===== src/rtl/ascon_pkg.sv =====
// Shared types and constants for the Ascon AD absorption sequencer.
package ascon_pkg;

    // Sequencer FSM states
    typedef enum logic [2:0] {
        AD_IDLE  = 3'd0,
        AD_LOAD  = 3'd1,
        AD_ISSUE = 3'd2,
        AD_WAIT  = 3'd3,
        AD_DONE  = 3'd4,
        AD_ERR   = 3'd5
    } ad_state_e;

    // Absorption rate in bytes per block
    localparam int unsigned RATE_128  = 8;
    localparam int unsigned RATE_128A = 16;

    // sel_type encodings
    localparam logic [1:0] SEL_128  = 2'd0;
    localparam logic [1:0] SEL_128A = 2'd1;

    // 320-bit Ascon permutation state, x0 in the most significant word
    typedef struct packed {
        logic [63:0] x0;
        logic [63:0] x1;
        logic [63:0] x2;
        logic [63:0] x3;
        logic [63:0] x4;
    } ascon_state_t;

    function automatic logic sel_legal(input logic [1:0] sel);
        return (sel == SEL_128) || (sel == SEL_128A);
    endfunction

endpackage


===== src/rtl/ascon_ad_wait_cnt.sv =====
// Datapath latency timer: down-counter loaded with DP_LATENCY at issue,
// flags the cycle in which the datapath result is valid.
module ascon_ad_wait_cnt #(
    parameter int unsigned DP_LATENCY = 1
) (
    input  logic clk,
    input  logic rst,
    input  logic load,
    input  logic en,
    output logic last
);

    localparam int unsigned CNT_W = (DP_LATENCY < 2) ? 1 : $clog2(DP_LATENCY + 1);

    logic [CNT_W-1:0] cnt;

    // Load on issue, count down while waiting, stop at zero
    always_ff @(posedge clk) begin
        if (rst) begin
            cnt <= '0;
        end else if (load) begin
            cnt <= CNT_W'(DP_LATENCY);
        end else if (en && (cnt != '0)) begin
            cnt <= cnt - 1'b1;
        end
    end

    assign last = en && (cnt == CNT_W'(1));

endmodule


===== src/rtl/ascon_ad_sequencer.sv =====
// Ascon associated-data absorption sequencer: feeds AD words block by block
// through the external ascon_AE_AM datapath and returns the absorbed state.
// Optional build macro: ASCON_AD_PERF_CNT_EN adds blk_cnt / cyc_cnt outputs.
//
// state    | meaning
// ---------+-----------------------------------------------------------
// AD_IDLE  | after reset, waiting for start
// AD_LOAD  | ad_ready high, waiting for the next AD word
// AD_ISSUE | one-cycle dp_process_en pulse for the latched word
// AD_WAIT  | waiting DP_LATENCY cycles for the datapath result
// AD_DONE  | final state on x*_o, done pulsed on entry
// AD_ERR   | datapath error or illegal sel_type, err held until start
module ascon_ad_sequencer
    import ascon_pkg::*;
#(
    parameter int unsigned DP_LATENCY = 1,
    parameter int unsigned LEN_W      = 33
) (
    input  logic             clk,
    input  logic             rst,
    input  logic             start,
    input  logic [1:0]       sel_type,
    input  logic [LEN_W-1:0] ad_length,
    input  logic [63:0]      x0_init,
    input  logic [63:0]      x1_init,
    input  logic [63:0]      x2_init,
    input  logic [63:0]      x3_init,
    input  logic [63:0]      x4_init,
    input  logic             ad_valid,
    input  logic [127:0]     ad_data,
    output logic             ad_ready,
    output logic             dp_process_en,
    output logic [1:0]       dp_sel_type,
    output logic [LEN_W-1:0] dp_data_length,
    output logic [LEN_W-1:0] dp_data_position,
    output logic [127:0]     dp_data,
    output logic [63:0]      dp_x0_i,
    output logic [63:0]      dp_x1_i,
    output logic [63:0]      dp_x2_i,
    output logic [63:0]      dp_x3_i,
    output logic [63:0]      dp_x4_i,
    input  logic [63:0]      dp_x0_o,
    input  logic [63:0]      dp_x1_o,
    input  logic [63:0]      dp_x2_o,
    input  logic [63:0]      dp_x3_o,
    input  logic [63:0]      dp_x4_o,
    input  logic             dp_process_err,
    output logic [63:0]      x0_o,
    output logic [63:0]      x1_o,
    output logic [63:0]      x2_o,
    output logic [63:0]      x3_o,
    output logic [63:0]      x4_o,
    output logic             busy,
    output logic             done,
    output logic             err
`ifdef ASCON_AD_PERF_CNT_EN
    ,
    output logic [31:0]      blk_cnt,
    output logic [31:0]      cyc_cnt
`endif
);

    ad_state_e        state;
    logic [1:0]       sel_q;
    logic [LEN_W-1:0] len_q;
    logic [LEN_W-1:0] pos_q;
    logic [127:0]     word_q;
    ascon_state_t     st_q;
    ascon_state_t     out_q;
    ascon_state_t     dp_res;
    ascon_state_t     init_st;
    logic             done_q;
    logic             wait_last;
    logic             capture;
    logic             idle_like;
    logic [LEN_W:0]   rate_ext;
    logic [LEN_W:0]   pos_next;

    assign init_st = {x0_init, x1_init, x2_init, x3_init, x4_init};
    assign dp_res  = {dp_x0_o, dp_x1_o, dp_x2_o, dp_x3_o, dp_x4_o};

    // One extra bit so position + rate never wraps before the length compare
    assign rate_ext = (sel_q == SEL_128A) ? (LEN_W+1)'(RATE_128A) : (LEN_W+1)'(RATE_128);
    assign pos_next = {1'b0, pos_q} + rate_ext;

    assign idle_like = (state == AD_IDLE) || (state == AD_DONE) || (state == AD_ERR);
    assign capture   = (DP_LATENCY == 0) ? (state == AD_ISSUE)
                                         : ((state == AD_WAIT) && wait_last);

    ascon_ad_wait_cnt #(
        .DP_LATENCY (DP_LATENCY)
    ) u_wait_cnt (
        .clk  (clk),
        .rst  (rst),
        .load (state == AD_ISSUE),
        .en   (state == AD_WAIT),
        .last (wait_last)
    );

    // Message sequencing: latch on start, absorb blocks, report result
    always_ff @(posedge clk) begin
        if (rst) begin
            state  <= AD_IDLE;
            sel_q  <= '0;
            len_q  <= '0;
            pos_q  <= '0;
            word_q <= '0;
            st_q   <= '0;
            out_q  <= '0;
            done_q <= 1'b0;
        end else begin
            done_q <= 1'b0;
            case (state)
                AD_IDLE, AD_DONE, AD_ERR: begin
                    if (start) begin
                        sel_q  <= sel_type;
                        len_q  <= ad_length;
                        st_q   <= init_st;
                        pos_q  <= '0;
                        word_q <= '0;
                        out_q  <= '0;
                        if (!sel_legal(sel_type)) begin
                            state <= AD_ERR;
                        end else if (ad_length == '0) begin
                            out_q  <= init_st;
                            done_q <= 1'b1;
                            state  <= AD_DONE;
                        end else begin
                            state <= AD_LOAD;
                        end
                    end
                end
                AD_LOAD: begin
                    if (ad_valid) begin
                        // Upper half is outside the 8-byte rate and must not reach the datapath
                        word_q <= (sel_q == SEL_128A) ? ad_data : {64'b0, ad_data[63:0]};
                        state  <= AD_ISSUE;
                    end
                end
                AD_ISSUE, AD_WAIT: begin
                    if ((state == AD_ISSUE) && (DP_LATENCY != 0)) begin
                        state <= AD_WAIT;
                    end
                    if (capture) begin
                        if (dp_process_err) begin
                            state <= AD_ERR;
                        end else begin
                            st_q  <= dp_res;
                            pos_q <= pos_next[LEN_W-1:0];
                            if (pos_next >= {1'b0, len_q}) begin
                                out_q  <= dp_res;
                                done_q <= 1'b1;
                                state  <= AD_DONE;
                            end else begin
                                state <= AD_LOAD;
                            end
                        end
                    end
                end
                default: state <= AD_IDLE;
            endcase
        end
    end

`ifdef ASCON_AD_PERF_CNT_EN
    // Block and cycle counters; cleared on start, frozen outside a message
    always_ff @(posedge clk) begin
        if (rst) begin
            blk_cnt <= '0;
            cyc_cnt <= '0;
        end else if (idle_like && start) begin
            blk_cnt <= '0;
            cyc_cnt <= '0;
        end else begin
            if (busy) begin
                cyc_cnt <= cyc_cnt + 32'd1;
            end
            if (capture && !dp_process_err) begin
                blk_cnt <= blk_cnt + 32'd1;
            end
        end
    end
`endif

    assign ad_ready         = (state == AD_LOAD);
    assign dp_process_en    = (state == AD_ISSUE);
    assign busy             = (state == AD_LOAD) || (state == AD_ISSUE) || (state == AD_WAIT);
    assign err              = (state == AD_ERR);
    assign done             = done_q;
    assign dp_sel_type      = sel_q;
    assign dp_data_length   = len_q;
    assign dp_data_position = pos_q;
    assign dp_data          = word_q;
    assign dp_x0_i          = st_q.x0;
    assign dp_x1_i          = st_q.x1;
    assign dp_x2_i          = st_q.x2;
    assign dp_x3_i          = st_q.x3;
    assign dp_x4_i          = st_q.x4;
    assign x0_o             = out_q.x0;
    assign x1_o             = out_q.x1;
    assign x2_o             = out_q.x2;
    assign x3_o             = out_q.x3;
    assign x4_o             = out_q.x4;

endmodule


===== config.mk =====
export PLATFORM = ihp-sg13g2
export DESIGN_NAME = ascon_ad_sequencer
export DESIGN_NICKNAME = d
export VERILOG_FILES = /design/src/rtl/ascon_pkg.sv /design/src/rtl/ascon_ad_wait_cnt.sv /design/src/rtl/ascon_ad_sequencer.sv
export SDC_FILE = /design/constraint.sdc
export NUM_CORES = 2
export LEC_CHECK = 0
export BUFFER_PORTS_ARGS = -buffer_cell sg13g2_buf_1
export CORE_AREA = 18 18 411 708
export CTS_CLUSTER_DIAMETER = 120
export CTS_CLUSTER_SIZE = 8
export DETAILED_ROUTE_END_ITERATION = 10
export DIE_AREA = 0 0 429 726
export GPL_TIMING_DRIVEN = 0
export PLACE_DENSITY = 0.59
export SYNTH_ARGS = -nofsm -noshare
export SYNTH_HDL_FRONTEND = slang
export SYNTH_SLANG_ARGS = --single-unit

===== constraint.sdc =====
create_clock -name clk -period 3.2 [get_ports clk]
set_input_delay 0.48 -clock clk [delete_from_list [all_inputs] [get_ports clk]]
set_output_delay 0.48 -clock clk [all_outputs]
set_load 0.02 [all_outputs]

==> impl_results.md <==
* Status: complete, but fails checks
* Failing checks: max-fanout violations
* CTS max path bufs at 3
* HPWL Detailed at 296000 um
* Skew-Pair Late Insertion Delay at 380 ps
* Boundary Pins at 1649
* Final Max Tran Viols at 0
* Synth cell types at 35
* Cell Area, Synth at 80700 um2
* Die Y at 726 um
* Setup_tns at 0 ps
* # DRC at 0
* Final WL at 340000 um
* Fraction of synthesized cell area in xor and xnor cells at 0.198%
* Slew HR at 81.0%
* Placed cell count at 7957
* Tightest Hold Check Type: input pin to register
* Area share of the largest cell type after synthesis at 50.9%
* Complex-gate fraction of the synthesized area at 15.0%
* First-pass GRT wire length at 447000 um
* Overflow after GRT at 0
* Remaining antenna violation count at 0
* Peak VDD IR at 12.7 mV
* FMAX at 0.331 GHz
* Actual slew at the worst max-slew pin at 475 ps
* Port buffer count at 1644
* Power Dens Cells at 344 nW/um2
* Layout fillers at 17.3k
* FF+latch count, synth at 838
* Prevailing post-synth register cell: dfrbpq_1
* Simple-gate share of the synthesized area at 20.3%
* H-tree levels at 4
* Leak at 10600 nW
* CP arrival at 3290 ps
* Ys Warns at 1
* Vias at 48.0k
* Most common cell in the synthesized netlist: nand2_1
* Tap cells at 0
* Syn Area/Cell at 15.8 um2
* Portion of netlist area occupied by mux cells at 7.27%
* Top post-synthesis cells by area: dfrbpq_1 (51%), a21oi_1 (13%), nand2_1 (10%), mux2_1 (7.3%), nor2_1 (4.1%)
* Die width at 429 um
* Post-DP Area at 101000 um2
* Worst EP required at 3460 ps
* Hold Buf Count CTS at 0
* All-Layer GR Usage at 13.6%
* Root Buffer: buf_16
* CTS Sinks at 838
* Largest net degree at the start of global routing at 17
* Max-fanout violation count at 2
* Initial Util at 29.9%
* Skew final at 16.4 ps
* CTS tree: done
* Worst setup SP type: input pin
* Leading area contributor after synthesis: dfrbpq_1
* Seq/Total Area, Yosys at 50.9%
* Maxcap violations at 0
* Final hold vios at 0
* Area of the multi-input gates at 34500 um2
* Core area at 270000 um2
* Area growth syn-to-layout at 33.8%
* Worst hold slack at 276 ps
* Post-synth top cells: nand2_1 (1125), a21oi_1 (1113), dfrbpq_1 (838), nor2_1 (454), buf_1 (424)
* Tcrit/Tclk final at 94.5%
* Ratio of cells with drive above 1 in the final layout at 3.24%
* Via density per instance at 5.91
* CP max FO at 8
* Final Instance Area at 108000 um2
* Initial antenna violation count at 34
* Die area at 311000 um2
* DRT iter0 DRCs at 4050
* Number of global-route vias before repair at 46.0k
* Final setup viols at 0
* Largest family of logic cells by synthesized area: simple AND/OR/NAND/NOR gates
* CP endpoint kind: register
* Setup CP Type: input pin to register
* Pre-Repair DR Iteration Count at 5
* Tmin final at 3030 ps
* Wire per inst at 41.8 um
* Non-filler cells, final at 8124
* FF/Latch Area at 41100 um2
* Synthesized instance count at 5101
* Clock-pin slew on the worst setup and hold paths at 30 ps
* Number of CTS-inserted buffers at 125
* NumNets Final at 8916
* Gpl congestion at 0.699
* Row cnt at 182
cells by family (layout without fill, tap and decap cells):
logic type,Yosys count,in the layout
buffers and inverters,527,2703
flip-flops,838,838
AO/OA/AOI/OAI,1300,1300
XOR/XNOR,11,11
AND/OR/NAND/NOR,2100,2100
other,2,849
multiplexers,323,323
state kept, by name, summed over array words and instances, names as in the netlist:
signal,flops
done,1
dp_data,128
dp_data_length,33
dp_data_position,30
dp_sel_type,2
dp_x0_i,64
dp_x1_i,64
dp_x2_i,64
dp_x3_i,64
dp_x4_i,64
state,3
u_wait_cnt.cnt,1
x0_o,64
x1_o,64
x2_o,64
x3_o,64
x4_o,64
placed cells by master (no fill, tap or decap), types with 15 or more instances in the layout:
master,instances
buf_1,2424
nand2_1,1125
a21oi_1,1113
tiehi,838
dfrbpq_1,837
nor2_1,452
nor2b_1,335
mux2_1,323
buf_16,156
a22oi_1,94
nand3_1,84
o21ai_1,65
buf_2,34
inv_1,32
buf_4,32
buf_8,23
nor3_1,20
a21o_1,15
metal layers:
layer	global-route usage [%]	vias up	wire length (um)
Metal1	-	22900	-
Metal2	31.0	22700	156000
Metal3	22.5	2243	159000
Metal4	1.60	111	24400
Metal5	0	-	855
stage by stage:
step / utilization, % / setup WS, ps / power, mW
after global placement: 36.5 / -854 / 26.8
final: 39.9 / 174 / 37.1
after global routing: 39.9 / -2.72 / 38.4
after detailed placement: 37.5 / -1010 / 27.6
after CTS: 39.8 / 0.845 / 37.0
after floorplan: - / 753 / 23.1
layout make-up:
type                            count  area share [%]
Antenna cell                        8          0.0404
Buffer                            495            4.62
Clock buffer                      133            5.55
Clock inverter                      2          0.0202
Inverter                           32           0.161
Multi-Input combinational cell   3734            32.0
Sequential cell                   838            38.0
Tie cell                          841            5.66
Timing Repair Buffer             2041            13.9
what timing repair did:
action                                  4_1_cts  5_1_grt
setup buffers                                15        9
endpoints found under the setup margin      257      295
resized for setup                            38       27
pin swaps                                     3        8
path summary, 6_finish.rpt:
check,start,endpoint,slack [ps],depth (start not counted)
max,ad_length[32],x3_o[54],170,15
min,ad_data[107],dp_data[107],280,3
max reg2reg,dp_data_position[17],x4_o[57],180,22
min reg2reg,dp_data[113],dp_data[113],290,2
power by group:
part,switching (mW),total [mW],internal [mW]
Sequential,0.514,16.7,16.2
Clock,3.42,9.42,5.99
Combinational,6.92,11.0,4.10
critical path, cell delays in order:
cell and delay [ps]:
buf_1 100, nor4_1 180, nand4_1 200, nor4_2 170
buf_8 130, nor2b_1 170, and2_1 120, buf_1 120
buf_2 290, buf_1 360, buf_1 200, buf_1 210
nand2_1 100, a21oi_1 260, mux2_1 170
Power figures use the tool's default switching activity.
